`config.mk`:
```
export PLATFORM = ihp-sg13g2
export DESIGN_NAME = cpu_control_fsm
export DESIGN_NICKNAME = d
export VERILOG_FILES = /design/src/rtl/cpu_defs_pkg.sv /design/src/rtl/cpu_decoder.sv /design/src/rtl/cpu_control_fsm.sv
export SDC_FILE = /design/constraint.sdc
export NUM_CORES = 1
export LEC_CHECK = 0
export BUFFER_PORTS_ARGS = -buffer_cell sg13g2_buf_4
export CORE_ASPECT_RATIO = 0.6
export CORE_UTILIZATION = 35
export DETAILED_ROUTE_END_ITERATION = 7
export GPL_ROUTABILITY_DRIVEN = 1
export SLEW_MARGIN = 10
export SYNTH_ARGS = -nofsm -noshare
export SYNTH_HDL_FRONTEND = slang
export SYNTH_SLANG_ARGS = --single-unit
```
`constraint.sdc`:
```
create_clock -name CLK -period 1.78 [get_ports CLK]
set_input_delay 0.089 -clock CLK [delete_from_list [all_inputs] [get_ports CLK]]
set_output_delay 0.089 -clock CLK [all_outputs]
set_load 0.02 [all_outputs]
```
`src/rtl/cpu_defs_pkg.sv`:
```
// Shared definitions for the processor control path.
// Opcodes, ALU select codes, FSM states and instruction field layout.
package cpu_defs;

    localparam logic [7:0] OP_LOADI = 8'h00;
    localparam logic [7:0] OP_MOV   = 8'h01;
    localparam logic [7:0] OP_ADD   = 8'h02;
    localparam logic [7:0] OP_SUB   = 8'h03;
    localparam logic [7:0] OP_AND   = 8'h04;
    localparam logic [7:0] OP_OR    = 8'h05;
    localparam logic [7:0] OP_J     = 8'h06;
    localparam logic [7:0] OP_BEQ   = 8'h07;
    localparam logic [7:0] OP_SRL   = 8'h08;

    localparam logic [2:0] ALU_PASS = 3'b000;
    localparam logic [2:0] ALU_ADD  = 3'b001;
    localparam logic [2:0] ALU_AND  = 3'b010;
    localparam logic [2:0] ALU_OR   = 3'b011;
    localparam logic [2:0] ALU_SRL  = 3'b100;

    localparam int OP_LSB  = 24;
    localparam int DST_LSB = 16;
    localparam int IN1_LSB = 8;
    localparam int IN2_LSB = 0;

    typedef enum logic [2:0] {
        ST_FETCH,
        ST_DECODE,
        ST_EXEC,
        ST_WB,
        ST_HALT
    } state_t;

    typedef struct packed {
        logic [2:0] alu_sel;
        logic       twos_sel;
        logic       imm_sel;
        logic       writes_reg;
        logic       is_jump;
        logic       is_branch;
        logic       illegal;
    } dec_t;

endpackage

```
`src/rtl/cpu_decoder.sv`:
```
// Combinational opcode decoder feeding the control FSM.
module cpu_decoder
    import cpu_defs::*;
(
    input  logic [7:0] opcode,
    output dec_t       dec
);

    always_comb begin
        dec = '0;
        unique case (opcode)
            OP_LOADI: begin
                dec.alu_sel    = ALU_PASS;
                dec.imm_sel    = 1'b1;
                dec.writes_reg = 1'b1;
            end
            OP_MOV: begin
                dec.alu_sel    = ALU_PASS;
                dec.writes_reg = 1'b1;
            end
            OP_ADD: begin
                dec.alu_sel    = ALU_ADD;
                dec.writes_reg = 1'b1;
            end
            OP_SUB: begin
                dec.alu_sel    = ALU_ADD;
                dec.twos_sel   = 1'b1;
                dec.writes_reg = 1'b1;
            end
            OP_AND: begin
                dec.alu_sel    = ALU_AND;
                dec.writes_reg = 1'b1;
            end
            OP_OR: begin
                dec.alu_sel    = ALU_OR;
                dec.writes_reg = 1'b1;
            end
            OP_J: begin
                dec.is_jump = 1'b1;
            end
            OP_BEQ: begin
                dec.alu_sel   = ALU_ADD;
                dec.twos_sel  = 1'b1;
                dec.is_branch = 1'b1;
            end
            OP_SRL: begin
                dec.alu_sel    = ALU_SRL;
                dec.writes_reg = 1'b1;
            end
            default: begin
                dec.illegal = 1'b1;
            end
        endcase
    end

endmodule

```
`src/rtl/cpu_control_fsm.sv`:
```
// Multi-cycle fetch/decode/sequencing control for the 8-bit datapath.
// Owns the PC, fetch handshake, regfile addressing and ALU control.
module cpu_control_fsm
    import cpu_defs::*;
#(
    parameter int PC_W     = 32,
    parameter int ALU_WAIT = 1
) (
    input  logic            CLK,
    input  logic            RESET_N,
    output logic            IMEM_REQ,
    output logic [PC_W-1:0] IMEM_ADDR,
    input  logic            IMEM_VALID,
    input  logic [31:0]     IMEM_DATA,
    input  logic            ALU_ZERO,
    output logic [2:0]      ALU_SEL,
    output logic            TWOS_SEL,
    output logic            IMM_SEL,
    output logic [7:0]      IMM,
    output logic [2:0]      RADDR1,
    output logic [2:0]      RADDR2,
    output logic [2:0]      WADDR,
    output logic            WEN,
    output logic [PC_W-1:0] PC,
    output logic            ILLEGAL
);

    localparam logic [3:0]      WAIT_INIT = 4'(ALU_WAIT - 1);
    localparam logic [PC_W-1:0] PC_STEP   = PC_W'(4);

    state_t            state_q, state_d;
    logic [PC_W-1:0]   pc_q, pc_d;
    logic [31:0]       ir_q, ir_d;
    dec_t              dec_q, dec_d;
    logic              ill_q, ill_d;
    logic [3:0]        cnt_q, cnt_d;

    dec_t              dec_in;
    logic [PC_W-1:0]   br_off;
    logic              take;

    cpu_decoder u_dec (
        .opcode (IMEM_DATA[OP_LSB +: 8]),
        .dec    (dec_in)
    );

    // Branch offset counts instructions, so scale the signed dest by 4.
    assign br_off = {{(PC_W-10){ir_q[DST_LSB+7]}},
                     ir_q[DST_LSB +: 8], 2'b00};
    assign take   = dec_q.is_jump | (dec_q.is_branch & ALU_ZERO);

    always_ff @(posedge CLK or negedge RESET_N) begin
        if (!RESET_N) begin
            state_q <= ST_FETCH;
            pc_q    <= '0;
            ir_q    <= '0;
            dec_q   <= '0;
            ill_q   <= 1'b0;
            cnt_q   <= '0;
        end else begin
            state_q <= state_d;
            pc_q    <= pc_d;
            ir_q    <= ir_d;
            dec_q   <= dec_d;
            ill_q   <= ill_d;
            cnt_q   <= cnt_d;
        end
    end

    always_comb begin
        state_d = state_q;
        pc_d    = pc_q;
        ir_d    = ir_q;
        dec_d   = dec_q;
        ill_d   = ill_q;
        cnt_d   = cnt_q;
        unique case (state_q)
            ST_FETCH: begin
                if (IMEM_VALID) begin
                    ir_d    = IMEM_DATA;
                    dec_d   = dec_in;
                    state_d = ST_DECODE;
                end
            end
            ST_DECODE: begin
                if (dec_q.illegal) begin
                    ill_d   = 1'b1;
                    state_d = ST_HALT;
                end else begin
                    cnt_d   = WAIT_INIT;
                    state_d = ST_EXEC;
                end
            end
            ST_EXEC: begin
                if (cnt_q == '0) begin
                    state_d = ST_WB;
                end else begin
                    cnt_d = cnt_q - 4'd1;
                end
            end
            ST_WB: begin
                pc_d    = pc_q + PC_STEP + (take ? br_off : '0);
                state_d = ST_FETCH;
            end
            ST_HALT: begin
                state_d = ST_HALT;
            end
            default: begin
                state_d = ST_FETCH;
            end
        endcase
    end

    // Request is masked by reset so it reads 0 while RESET_N is low.
    always_comb begin
        IMEM_REQ  = RESET_N & (state_q == ST_FETCH);
        WEN       = (state_q == ST_WB) & dec_q.writes_reg;
        IMEM_ADDR = pc_q;
        PC        = pc_q;
        ILLEGAL   = ill_q;
        ALU_SEL   = dec_q.alu_sel;
        TWOS_SEL  = dec_q.twos_sel;
        IMM_SEL   = dec_q.imm_sel;
        IMM       = ir_q[IN2_LSB +: 8];
        RADDR1    = ir_q[IN1_LSB +: 3];
        RADDR2    = ir_q[IN2_LSB +: 3];
        WADDR     = ir_q[DST_LSB +: 3];
    end

endmodule
```
==> results of run 1 <==
==> cell families after synthesis <==
kind of cell / Yosys count / share of synthesized area [%]
flip-flops: 66 / 36.6
multiplexers: 26 / 5.38
AO/OA/AOI/OAI: 107 / 12.1
XOR/XNOR: 44 / 7.23
other: 1 / 0.0821
buffers and inverters: 123 / 13.7
AND/OR/NAND/NOR: 235 / 25.0
==> layer usage <==
layer	GRT usage, %	up-vias	wire length (um)	share of wire [%]
Metal5	0	-	0	0
Metal4	0.133	0	562	2.7
Metal3	12.6	105	9580	46
Metal2	17.4	2132	10500	51
Metal1	-	2436	-	-
==> critical path: stages, from the launching register on <==
cell	delay (ns)
dfrbpq_2	0.19
a21o_2	0.15
buf_8	0.09
buf_8	0.08
and2_1	0.13
a21oi_1	0.12
a22oi_1	0.10
a21oi_1	0.14
nand4_1	0.15
buf_4	0.12
nand2b_1	0.08
o21ai_1	0.12
xor2_1	0.12
==> metrics by stage <==
| stage | instances | util (%) |
|---|---|---|
| 5_1_grt | 793 | 47.9 |
| 6_report | 793 | 47.9 |
| 4_1_cts | 779 | 46.8 |
| 3_3_place_gp | 721 | 41.7 |
| 3_5_place_dp | 721 | 41.7 |
| 2_1_floorplan | 605 | - |
==> sequential cells by signal, summed over array words and instances (netlist names) <==
register / flops
IMEM_ADDR: 30
ir_q: 19
cnt_q: 4
dec_q: 4
ALU_SEL: 3
state_q: 3
ILLEGAL: 1
IMM_SEL: 1
TWOS_SEL: 1
==> final timing paths <==
path | to | cells past startpoint
min in group asynchronous | cnt_q[1] | 2
max reg2reg | IMEM_ADDR[28] | 12
max | IMEM_ADDR[28] | 12
min reg2reg | TWOS_SEL | 2
min | ALU_SEL[2] | 4
max in group asynchronous | IMEM_ADDR[4] | 4
==> final cells by class <==
class	instances	area, um^2	area share (%)
Multi-Input combinational cell	412	4500	38.0
Sequential cell	66	3240	27.4
Timing Repair Buffer	259	3130	26.4
Clock buffer	17	749	6.33
Inverter	21	116	0.981
Clock inverter	14	76.2	0.644
Tie cell	4	29.0	0.245
==> cell usage in the layout (no fill, tap or decap), types with 25 or more instances in the layout <==
| cell type | netlist | final |
|---|---|---|
| dlygate4sd3_1 | 0 | 25 |
| o21ai_1 | 37 | 37 |
| a21oi_1 | 45 | 40 |
| buf_4 | 9 | 120 |
| dfrbpq_1 | 66 | 60 |
| nand2_1 | 40 | 38 |
| inv_1 | 20 | 34 |
| buf_1 | 67 | 88 |
| nor2_1 | 37 | 37 |
| xnor2_1 | 32 | 32 |
==> power by group through the flow <==
stage | combinational, mW | clock (mW) | sequential [mW]
5_1_grt | 2.29 | 2.06 | 2.74
3_5_place_dp | 2.01 | 0 | 2.70
2_1_floorplan | 1.36 | 0 | 2.64
3_3_place_gp | 1.95 | 0 | 2.69
4_1_cts | 2.05 | 1.98 | 2.69
6_report | 2.10 | 1.95 | 2.70
==> what timing repair did <==
item | in CTS | in global routing
hold buffers | 25 | 0
pin swaps | 5 | 26
setup buffers | 2 | 14
hold endpoints to repair | 26 | 0
endpoints found under the setup margin | 8 | 22
gates resized for setup | 5 | 29
==> results by group, run 1 <==
Floorplanning
  – Full die area: around 0.038 mm^2
  – IO Count: 125
  – Die Wd: ~240 um
  – Die Y: 158 um
  – Initial Utilization: about 36%
  – TAP cells: 0
  – Core area: between 0.02 and 0.025 mm^2
  – Site row count: 32

Outcome
  – Status: complete, but fails checks
  – Violated checks: max-fanout violations

Clock tree
  – H-tree levels: 4
  – Clock slew at reported path FFs: approximately 0.030 ns
  – Clk sinks: 66
  – Clock Path Buffers: 2
  – CTS tree: built
  – Clock Tree Root: buf_8
  – CTS Buf Count: 17
  – Worst skew pair latency: between 0.2 and 0.3 ns

Synth
  – Yosys warns: 1
  – Cell count after synthesis: about 600
  – FF+latch count, synth: 66
  – Post-synthesis cell type count: 39
  – Leading area contributor after synthesis: dfrbpq_1
  – Count leader, synth: buf_1
  – Synth top area cells: dfrbpq_1 37%, buf_1 5.5%, xnor2_1 5.3%, mux2_1 4.9%, a21oi_1 4.6%
  – Post-Syn Area per Cell: between 10 and 15 um^2
  – Most common flop cell mapped by yosys: dfrbpq_1
  – Post-Synthesis Cell Area: between 0.008 and 0.009 mm^2
  – Sequential area share after synthesis: 36.6%
  – Top cells by count, synth: 67 x buf_1, 66 x dfrbpq_1, 45 x a21oi_1
  – Top cell type's share of synthesized area: between 30% and 40%

Pwr
  – Internal Power: approximately 4.9 mW
  – Pwr Total: a little under 7 mW
  – Leak pwr: roughly 900 nW
  – VDD IR-drop max: ~0.0073 V
  – Switching part of the total power: 27.8%
  – Clock power frac: just under 30%
  – PD cells: between 500 and 600 mW/mm^2
  – Sequential share of power: 40.0%
  – Proportion of power drawn by combinational gates: about 31%
  – Switching pwr: 1.88 mW

Detailed routing
  – Final ANT Viol Nets: 0
  – Via/cell ratio: around 6
  – DRT Pass-1 Iters: 4
  – Via count: around 4700
  – DR iter-0 viols: between 200 and 300
  – Post-route DRC: 0
  – Avg WL per Cell: ~26 um
  – Routed wire length: 20600 um

Cells and area
  – Share of cells above drive strength 1: about a quarter
  – Area grow syn2layout: 33.9%
  – Layout Nets: around 820
  – FILL cells: between 1000 and 1500
  – Final instance area: 0.0118 mm^2
  – Number of diodes: 0

STA
  – Worst slew pin tran: about 0.34 ns
  – Period utilisation layout: a little over nine tenths
  – Max-fanout violation count: 1
  – WHS: between 0.1 and 0.15 ns
  – Min Tclk post-route: ~1.7 ns
  – Slew HR: ~87%
  – Setup violations, final: 0
  – Hold Vio Cnt, Final: 0
  – Fin. max-slew vios: 0
  – Clock Skew: between 0.005 and 0.006 ns
  – Setup TNS: 0 ns
  – Setup WS post-layout: roughly 0.046 ns
  – Fmax: slightly below 0.6 GHz
  – RSZ-0062 raised after global routing: yes

Critical path
  – WP data arrival: between 1.5 and 2 ns
  – Endpoint class of the critical path: flip-flop
  – FF-to-FF Start: dec_q[1]
  – Worst Path Max Fanout: 7
  – Critical Path Start Type: flip-flop
  – WS Path Type: reg -> reg
  – Origin of the worst setup path: dec_q[1]
  – Flop-to-flop setup slack: roughly 0.046 ns
  – CP Data Required Time: about 1.9 ns

Placement
  – Port Buffers: roughly 120
  – DPL Wire Length: 16200 um
  – Placed Area: 0.0103 mm^2
  – RD Place Congestion: 0.545
  – Dpl ws: -0.0578 ns

Global routing
  – Number of global-route vias before repair: 4898
  – Largest net degree at the start of global routing: 17
  – Global router's overall resource usage: under 10%
  – Gr ovfl total: 0
  – Initial antenna violation count: 0
  – Global-route wire length before repair: 32600 um

Job
  – Max-Cap Viols: 0

Worst hold path
  – Hold Startpoint: IMEM_DATA[29]
  – Min-delay worst type: in -> reg
No activity file was read; power rests on OpenSTA's default activity.
==> run 2: changes to the inputs <==
--- a/config.mk
+++ b/config.mk
@@ -5,12 +5,13 @@
 export SDC_FILE = /design/constraint.sdc
 export NUM_CORES = 1
 export LEC_CHECK = 0
-export BUFFER_PORTS_ARGS = -buffer_cell sg13g2_buf_4
-export CORE_ASPECT_RATIO = 0.6
+export CORE_ASPECT_RATIO = 0.7
 export CORE_UTILIZATION = 35
 export DETAILED_ROUTE_END_ITERATION = 7
+export DONT_BUFFER_PORTS = 1
 export GPL_ROUTABILITY_DRIVEN = 1
 export SLEW_MARGIN = 10
 export SYNTH_ARGS = -nofsm -noshare
 export SYNTH_HDL_FRONTEND = slang
+export SYNTH_HIERARCHICAL = 1
 export SYNTH_SLANG_ARGS = --single-unit
==> run 2 against run 1 <==
- the run still ends with max-fanout violations unresolved
- largest power group unchanged
- via count fell by 15%
- largest cell class unchanged
- critical path type unchanged
- global-route usage fell by 0.78 points
- sequential power fell by 1%
- highest routed layer unchanged
- maximum frequency rose by 1.7%
- register-to-register slack improved by 0.03 ns
- sequential cell count did not move
==> results by group, run 2 <==
Critical path
  – Delay of the slowest critical-path stage: 0.24 ns (was 0.19 ns)
  – WP data arrival: 1.86 ns (was 1.90 ns)
  – WS Path Type: reg -> reg (unchanged)
  – Critical Path, Cell by Cell: a21o_1, buf_8, nand2_2, o21ai_1, nor4_1, nor2_1, nor4_2, nor3_2, buf_8, a22oi_1, xnor2_1 (was a21o_2, buf_8, buf_8, and2_1, a21oi_1, a22oi_1, a21oi_1, nand4_1, buf_4, nand2b_1, o21ai_1, xor2_1)
  – Most frequent CP cell: buf_8
  – Endpoint class of the critical path: flip-flop (unchanged)
  – Critical Path Start Type: flip-flop (unchanged)
  – Slowest CP cell: nor4_1 (was dfrbpq_2)
  – Worst Path Max Fanout: 8 (was 7)
  – CP Data Required Time: 1.94 ns (about the same)

STA
  – Period utilisation layout: 95.8% (was 97.4%)
  – Min Tclk post-route: 1.70 ns (was 1.73 ns)
  – Fmax: 0.587 GHz (was 0.577 GHz)
  – Max-fanout violation count: 1 (unchanged)
  – Clock Skew: 0.0129 ns (was 0.00517 ns)
  – Worst slew pin tran: 0.358 ns (was 0.336 ns)
  – Hold Vio Cnt, Final: 0 (unchanged)
  – Fin. max-slew vios: 0 (unchanged)
  – Setup violations, final: 0 (unchanged)
  – Setup WS post-layout: 0.0750 ns (was 0.0457 ns)
  – Slew HR: 85.7% (was 86.6%)
  – RSZ-0062 raised after global routing: yes (unchanged)

Synth
  – Sequential area share after synthesis: 39.3% (was 36.6%)
  – FF+latch count, synth: 66 (unchanged)
  – Post-Synthesis Cell Area: 0.00824 mm^2 (was 0.00884 mm^2)
  – Cell count after synthesis: 547 (was 602)
  – Post-Syn Area per Cell: 15.1 um^2 (was 14.7 um^2)
  – Top cells by count, synth: 79 x buf_1, 66 x dfrbpq_1, 34 x a21oi_1, 34 x mux2_1, 34 x xnor2_1 (was 67 x buf_1, 66 x dfrbpq_1, 45 x a21oi_1)
  – Count leader, synth: buf_1 (unchanged)
  – Synth top area cells: dfrbpq_1 39%, mux2_1 7.5%, buf_1 7.0%, xnor2_1 6.0%, a21oi_1 3.7% (was dfrbpq_1 37%, buf_1 5.5%, xnor2_1 5.3%, mux2_1 4.9%, a21oi_1 4.6%)
  – Yosys warns: 4 (was 1)
  – Top cell type's share of synthesized area: 39.3% (was 36.6%)
  – Most common flop cell mapped by yosys: dfrbpq_1 (unchanged)
  – Leading area contributor after synthesis: dfrbpq_1 (unchanged)
  – Post-synthesis cell type count: 34 (was 39)

Cells and area
  – Multi-input logic area: 0.00410 mm^2 (was 0.00450 mm^2)
  – Area grow syn2layout: 17.3% (was 33.9%)
  – Layout Nets: 646 (was 817)
  – Most frequent cells in the layout: 96 x buf_1, 60 x dfrbpq_1, 34 x xnor2_1, 34 x mux2_1, 30 x inv_1 (was 120 x buf_4, 88 x buf_1, 60 x dfrbpq_1)
  – Reg area: 0.00324 mm^2 (unchanged)
  – Number of diodes: 0 (unchanged)
  – Share of cells above drive strength 1: 11.1% (was 25.5%)
  – Most common cell after layout, fill and taps aside: buf_1 (was buf_4)
  – Final Util: 42.4% (was 47.9%)
  – FILL cells: 1397 (was 1436)
  – Max reg flops: 30 (unchanged)

Floorplanning
  – TAP cells: 0 (unchanged)
  – Full die area: 0.0357 mm^2 (was 0.0380 mm^2)
  – Initial Utilization: 36.1% (was 35.7%)
  – Site row count: 33 (was 32)
  – IO Count: 125 (unchanged)
  – Die Wd: 218 um (was 240 um)
  – Core area: 0.0228 mm^2 (was 0.0247 mm^2)
  – Die Y: 163 um (was 158 um)

Detailed routing
  – Routed wire length: 17700 um (was 20600 um)
  – Final ANT Viol Nets: 0 (unchanged)
  – DR WL Metal3: 8780 um (was 9580 um)
  – Via/cell ratio: 6.41 (was 5.89)
  – DR iter-0 viols: 270 (was 295)
  – Via count: 3990 (was 4673)
  – Metal2 WL: 8500 um (was 10500 um)
  – Avg WL per Cell: 28.5 um (was 26.0 um)
  – DRT Pass-1 Iters: 4 (unchanged)
  – Metal4 Routed Length: 469 um (was 562 um)
  – Post-route DRC: 0 (unchanged)

Job
  – Max-Cap Viols: 0 (unchanged)

Global routing
  – Number of global-route vias before repair: 4142 (was 4898)
  – Initial antenna violation count: 0 (unchanged)
  – Global-route wire length before repair: 27100 um (was 32600 um)
  – Largest net degree at the start of global routing: 36 (was 17)
  – Global router's overall resource usage: 6.58% (was 7.36%)
  – Gr ovfl total: 0 (unchanged)

Placement
  – Dpl ws: -0.0567 ns (was -0.0578 ns)
  – RD Place Congestion: 0.542 (was 0.545)
  – Port Buffers: 0 (was 115)
  – DPL Wire Length: 12500 um (was 16200 um)

Clock tree
  – Clock Path Buffers: 2 (unchanged)
  – Clock slew at reported path FFs: 0.03 ns (about the same)
  – Clk sinks: 66 (unchanged)
  – CTS Buf Count: 17 (unchanged)
  – CTS tree: built (unchanged)
  – Clock Tree Root: buf_8 (unchanged)
  – H-tree levels: 4 (unchanged)
  – Worst skew pair latency: 0.30 ns (was 0.29 ns)

Pwr
  – VDD IR-drop max: 0.00903 V (was 0.00735 V)
  – PD cells: 577 mW/mm^2 (was 570 mW/mm^2)
  – Pwr Total: 5.58 mW (was 6.75 mW)
  – Leak pwr: 881 nW (was 903 nW)

Worst hold path
  – Min-delay worst type: in -> reg (unchanged)

Outcome
  – Violated checks: max-fanout violations (unchanged)
  – Status: complete, but fails checks (unchanged)
run 2: cell count changes after synthesis, sizes merged, moves of 8 or more:
cell and delta:
o21ai -17, a21oi -12, nor2 -8, xor2 -10, mux2 +9, nand2 -10
nor3 +10, nor2b -10
run 2: cell type report:
class,count,share of cell area [%]
tie,4,0.300
timing repair buffer,142,14.2
inverter,16,0.901
clock buffer,17,7.75
sequential,66,33.6
clock inverter,14,0.789
multi-input combinational,363,42.5
run 2: logic make-up after synthesis:
logic type | Yosys count | synth area share, %
xor+xnor | 36 | 6.35
flops | 66 | 39.3
simple gates | 207 | 23.8
mux | 35 | 7.73
other cells | 1 | 0.0881
compound gates | 85 | 10.6
buf+inv | 117 | 12.2
run 2: path summary, 6_finish.rpt:
path,cells after the start,end,from,slack [ns]
worst max-delay path,11,IMEM_ADDR[29],dec_q[1],0.08
worst min-delay path,3,TWOS_SEL,IMEM_DATA[25],0.03
worst max register to register,11,IMEM_ADDR[29],dec_q[1],0.08
worst min register to register,1,cnt_q[3],cnt_q[3],0.29
max in group asynchronous,4,IMEM_ADDR[11],RESET_N,0.56
min in group asynchronous,1,ir_q[23],RESET_N,0.37
run 2: stage by stage:
step | instance area [um^2] | std cells | TNS [ns] | hold slack (ns)
CTS | 9380 | 600 | 0 | 0.00220
global placement | 8040 | 539 | 0 | 0.216
finish | 9660 | 622 | 0 | 0.0255
global route | 9660 | 622 | -0.622 | 0.0119
detailed placement | 8040 | 539 | -0.304 | 0.221
floorplan | 8260 | 550 | 0 | 0.186
run 2: repair_timing:
item                                   CTS  global route
setup buffers                            2            13
cloned                                   0             0
endpoints found under the hold margin   61             0
gates resized for setup                  2            29
hold buffers                            28             0
pin swaps                                3            20
setup endpoints to repair                9            24
run 2: worst max-delay path: cells and delay by family (launching register included):
kind / cells / cell delay [ns]
xor+xnor: 1 / 0.11
simple gates: 5 / 0.71
buf+inv: 2 / 0.19
flops: 1 / 0.19
compound gates: 3 / 0.36
run 2: power by group:
| part | internal [mW] | switching (mW) |
|---|---|---|
| clock | 1.37 | 0.573 |
| combinational | 0.487 | 0.497 |
| sequential | 2.38 | 0.272 |
| total | 4.24 | 1.34 |
run 2: metal layers:
metal | global-route usage [%] | share of wire, %
Metal4 | 0.0888 | 2.6
Metal2 | 14.7 | 48
Metal3 | 11.8 | 49
Metal5 | 0 | 0
==> run 3: changes to the inputs <==
--- a/config.mk
+++ b/config.mk
@@ -5,6 +5,7 @@
 export SDC_FILE = /design/constraint.sdc
 export NUM_CORES = 1
 export LEC_CHECK = 0
+export ABC_AREA = 1
 export CORE_ASPECT_RATIO = 0.7
 export CORE_UTILIZATION = 35
 export DETAILED_ROUTE_END_ITERATION = 7
==> constraint.sdc (replaced) <==
create_clock -name CLK -period 1.52 [get_ports CLK]
set_input_delay 0.076 -clock CLK [delete_from_list [all_inputs] [get_ports CLK]]
set_output_delay 0.076 -clock CLK [all_outputs]
set_load 0.02 [all_outputs]
==> run 3 against run 2 <==
- the run ends with max-fanout violations, negative setup slack unresolved
- synthesized cell count decreased by 4.4%
- maximum frequency shrank 31%
- final area is 2.6% higher
- clock skew down 0.0079 ns
- critical path depth up 23
- critical endpoint is now IMEM_ADDR[30]
- cell count is 16% higher
- non-clock buffer count increased by 87
- first-iteration DRC count down 34%
- routed wire length decreased by 4.7%
- setup slack got worse by 1.0 ns
- utilization up 4.3 points
- die area is 6.3% lower
- critical path type unchanged
==> results by group, run 3 <==
Outcome
  – Status: complete, but fails checks (unchanged)
  – Violated checks: max-fanout violations, negative setup slack (was max-fanout violations)

Synth
  – Yosys warns: 4 (unchanged)
  – Post-Synthesis Cell Area: 0.00760 mm^2 (was 0.00824 mm^2)
  – Sequential area share after synthesis: 42.6% (was 39.3%)
  – Synth top area cells: dfrbpq_1 43%, xnor2_1 7.1%, nor2_1 6.4%, buf_1 6.2%, mux2_1 6.0% (was dfrbpq_1 39%, mux2_1 7.5%, buf_1 7.0%, xnor2_1 6.0%, a21oi_1 3.7%)
  – FF+latch count, synth: 66 (unchanged)
  – Most common flop cell mapped by yosys: dfrbpq_1 (unchanged)
  – Leading area contributor after synthesis: dfrbpq_1 (unchanged)
  – Post-synthesis cell type count: 31 (was 34)
  – Simple-Gate Fraction of Synth Area: 22.9% (was 23.8%)
  – Largest family of logic cells by synthesized area: simple AND/OR/NAND/NOR gates (unchanged)
  – Compound-Gate Fraction of Synth Area: 8.62% (was 10.6%)
  – Post-Syn Area per Cell: 14.5 um^2 (was 15.1 um^2)
  – Top cell type's share of synthesized area: 42.6% (was 39.3%)
  – Count leader, synth: nor2_1 (was buf_1)
  – Top cells by count, synth: 67 x nor2_1, 66 x dfrbpq_1, 65 x buf_1 (was 79 x buf_1, 66 x dfrbpq_1, 34 x a21oi_1, 34 x mux2_1, 34 x xnor2_1)
  – Cell count after synthesis: 523 (was 547)
  – Post-synthesis mux area share: 5.97% (was 7.73%)
  – Xor/xnor share of the synthesized area: 10.3% (was 6.35%)

STA
  – Clock Skew: 0.00496 ns (was 0.0129 ns)
  – Max-fanout violation count: 1 (unchanged)
  – Setup WS post-layout: -0.946 ns (was 0.0750 ns)
  – Hold Vio Cnt, Final: 0 (unchanged)
  – Min Tclk post-route: 2.47 ns (was 1.70 ns)
  – Worst slew pin tran: 0.304 ns (was 0.358 ns)
  – WHS: 0.0207 ns (was 0.0255 ns)
  – RSZ-0062 raised after global routing: yes (unchanged)
  – Period utilisation layout: 162% (was 95.8%)
  – Setup violations, final: 23 (was 0)
  – Slew HR: 87.9% (was 85.7%)
  – Fin. max-slew vios: 0 (unchanged)
  – Fmax: 0.405 GHz (was 0.587 GHz)

Cells and area
  – Most frequent cells in the layout: 185 x buf_1, 66 x nor2_1, 64 x dfrbpq_1 (was 96 x buf_1, 60 x dfrbpq_1, 34 x xnor2_1, 34 x mux2_1, 30 x inv_1)
  – Area grow syn2layout: 30.6% (was 17.3%)
  – Layout Nets: 743 (was 646)
  – Share of cells above drive strength 1: 14.9% (was 11.1%)
  – Number of diodes: 0 (unchanged)
  – Max reg flops: 30 (unchanged)
  – Reg area: 0.00324 mm^2 (about the same)
  – Multi-input logic area: 0.00369 mm^2 (was 0.00410 mm^2)
  – FILL cells: 1272 (was 1397)
  – Most common cell after layout, fill and taps aside: buf_1 (unchanged)

Clock tree
  – Clk sinks: 66 (unchanged)
  – CTS Buf Count: 17 (unchanged)
  – Worst skew pair latency: 0.29 ns (was 0.30 ns)
  – Clock slew at reported path FFs: 0.03 ns (about the same)
  – H-tree levels: 4 (unchanged)
  – Clock Tree Root: buf_8 (unchanged)
  – Clock Path Buffers: 2 (unchanged)
  – CTS tree: built (unchanged)

Placement
  – RD Place Congestion: 0.466 (was 0.542)
  – DPL Wire Length: 11700 um (was 12500 um)
  – Port Buffers: 0 (unchanged)

Critical path
  – CP Data Required Time: 1.69 ns (was 1.94 ns)
  – Critical Path Start Type: flip-flop (unchanged)
  – Endpoint class of the critical path: flip-flop (unchanged)
  – WS Path Type: reg -> reg (unchanged)
  – Delay of the slowest critical-path stage: 0.18 ns (was 0.24 ns)
  – WP data arrival: 2.64 ns (was 1.86 ns)
  – Worst Path Max Fanout: 4 (was 8)
  – Slowest CP cell: dfrbpq_2 (was nor4_1)
  – Most frequent CP cell: nand2_2 (was buf_8)
  – Flop-to-flop setup slack: -0.95 ns (was 0.08 ns)

Floorplanning
  – Core area: 0.0213 mm^2 (was 0.0228 mm^2)
  – Initial Utilization: 35.7% (was 36.1%)
  – TAP cells: 0 (unchanged)
  – Full die area: 0.0334 mm^2 (was 0.0357 mm^2)
  – Site row count: 32 (was 33)
  – Die Y: 158 um (was 163 um)
  – IO Count: 125 (unchanged)
  – Die Wd: 211 um (was 218 um)

Detailed routing
  – Metal2 WL: 9200 um (was 8500 um)
  – Metal4 Routed Length: 654 um (was 469 um)
  – DRT Pass-1 Iters: 4 (unchanged)
  – Final ANT Viol Nets: 0 (unchanged)
  – Avg WL per Cell: 23.5 um (was 28.5 um)
  – Via count: 3964 (was 3990)
  – DR WL Metal3: 7050 um (was 8780 um)
  – DR iter-0 viols: 179 (was 270)
  – Via/cell ratio: 5.51 (was 6.41)
  – Routed wire length: 16900 um (was 17700 um)
  – Post-route DRC: 0 (unchanged)

Global routing
  – Number of global-route vias before repair: 3977 (was 4142)
  – Global-route wire length before repair: 26600 um (was 27100 um)
  – Gr ovfl total: 0 (unchanged)
  – Global router's overall resource usage: 7.03% (was 6.58%)
  – Initial antenna violation count: 0 (unchanged)
  – Largest net degree at the start of global routing: 67 (was 36)

Job
  – Max-Cap Viols: 0 (unchanged)

Worst hold path
  – Min-delay worst type: in -> reg (unchanged)
## run 3: changes by cell type after synthesis, moves of 10 or more
cell | before | now
a21o_1 | 12 | 2
a22oi_1 | 13 | 1
and2_1 | 15 | 1
buf_1 | 79 | 65
buf_4 | 10 | 0
inv_1 | 16 | 37
nand2_1 | 30 | 43
nand2_2 | 1 | 36
nor2_1 | 29 | 67
nor3_1 | 29 | 5
nor4_1 | 15 | 0
o21ai_1 | 20 | 31
xor2_1 | 2 | 17
## run 3: per-layer routing
metal	GRT usage (%)	vias to the layer above	share of wire [%]
Metal5	0	-	0
Metal4	0.278	0	3.9
Metal3	10.1	114	42
Metal2	19.0	1801	54
Metal1	-	2049	-
## run 3: what timing repair did
action	in CTS	in global routing
hold endpoints to repair	87	0
setup buffers	82	14
gates resized for setup	8	26
setup endpoints to repair	21	25
pin swaps	5	14
hold buffers	22	0
## run 3: kinds of logic (layout without fill, tap and decap cells)
logic type	Yosys count	count (layout)
AOI/OAI and AO/OA	70	70
other	1	4
muxes	25	25
DFF	66	66
xor gates and xnor gates	54	54
buffers and inverters	106	299
and+or+nand+nor	201	201
## run 3: critical path: cells and delay by family, from the launching register on
family	cells	cell delay, ns
xor gates and xnor gates	2	0.27
and+or+nand+nor	28	1.58
buffers and inverters	3	0.26
AOI/OAI and AO/OA	1	0.07
DFF	1	0.18
## run 3: layout make-up
class	instances	area share, %
Clock buffer	17	7.55
Clock inverter	14	0.768
Inverter	39	2.27
Multi-Input combinational cell	350	37.2
Sequential cell	66	32.6
Tie cell	4	0.293
Timing Repair Buffer	229	19.3
## run 3: final timing paths
check	startpoint	end	cells after the start
worst max-delay path	dec_q[1]	IMEM_ADDR[30]	34
worst min-delay path	IMEM_DATA[25]	TWOS_SEL	3
worst max register to register	dec_q[1]	IMEM_ADDR[30]	34
worst min register to register	cnt_q[3]	cnt_q[3]	2
max in group asynchronous	RESET_N	IMEM_ADDR[8]	5
min in group asynchronous	RESET_N	IMEM_ADDR[29]	3
## run 3: metrics by stage
| step | utilization, % | cell area [um^2] | setup WS, ns | TNS, ns | std cells |
|---|---|---|---|---|---|
| floorplan | - | 7620 | -0.684 | -6.91 | 526 |
| global placement | 38.4 | 8160 | -0.741 | -8.14 | 602 |
| detailed placement | 38.5 | 8170 | -0.881 | -9.88 | 603 |
| CTS | 46.3 | 9840 | -0.798 | -46.01 | 719 |
| global route | 46.7 | 9920 | -1.14 | -17.80 | 719 |
| finish | 46.7 | 9920 | -0.946 | -13.81 | 719 |
Power of run 3 is left out: the tool's default activity adds up to more than one toggle a clock period on the data nets, which glitch-free logic cannot reach.
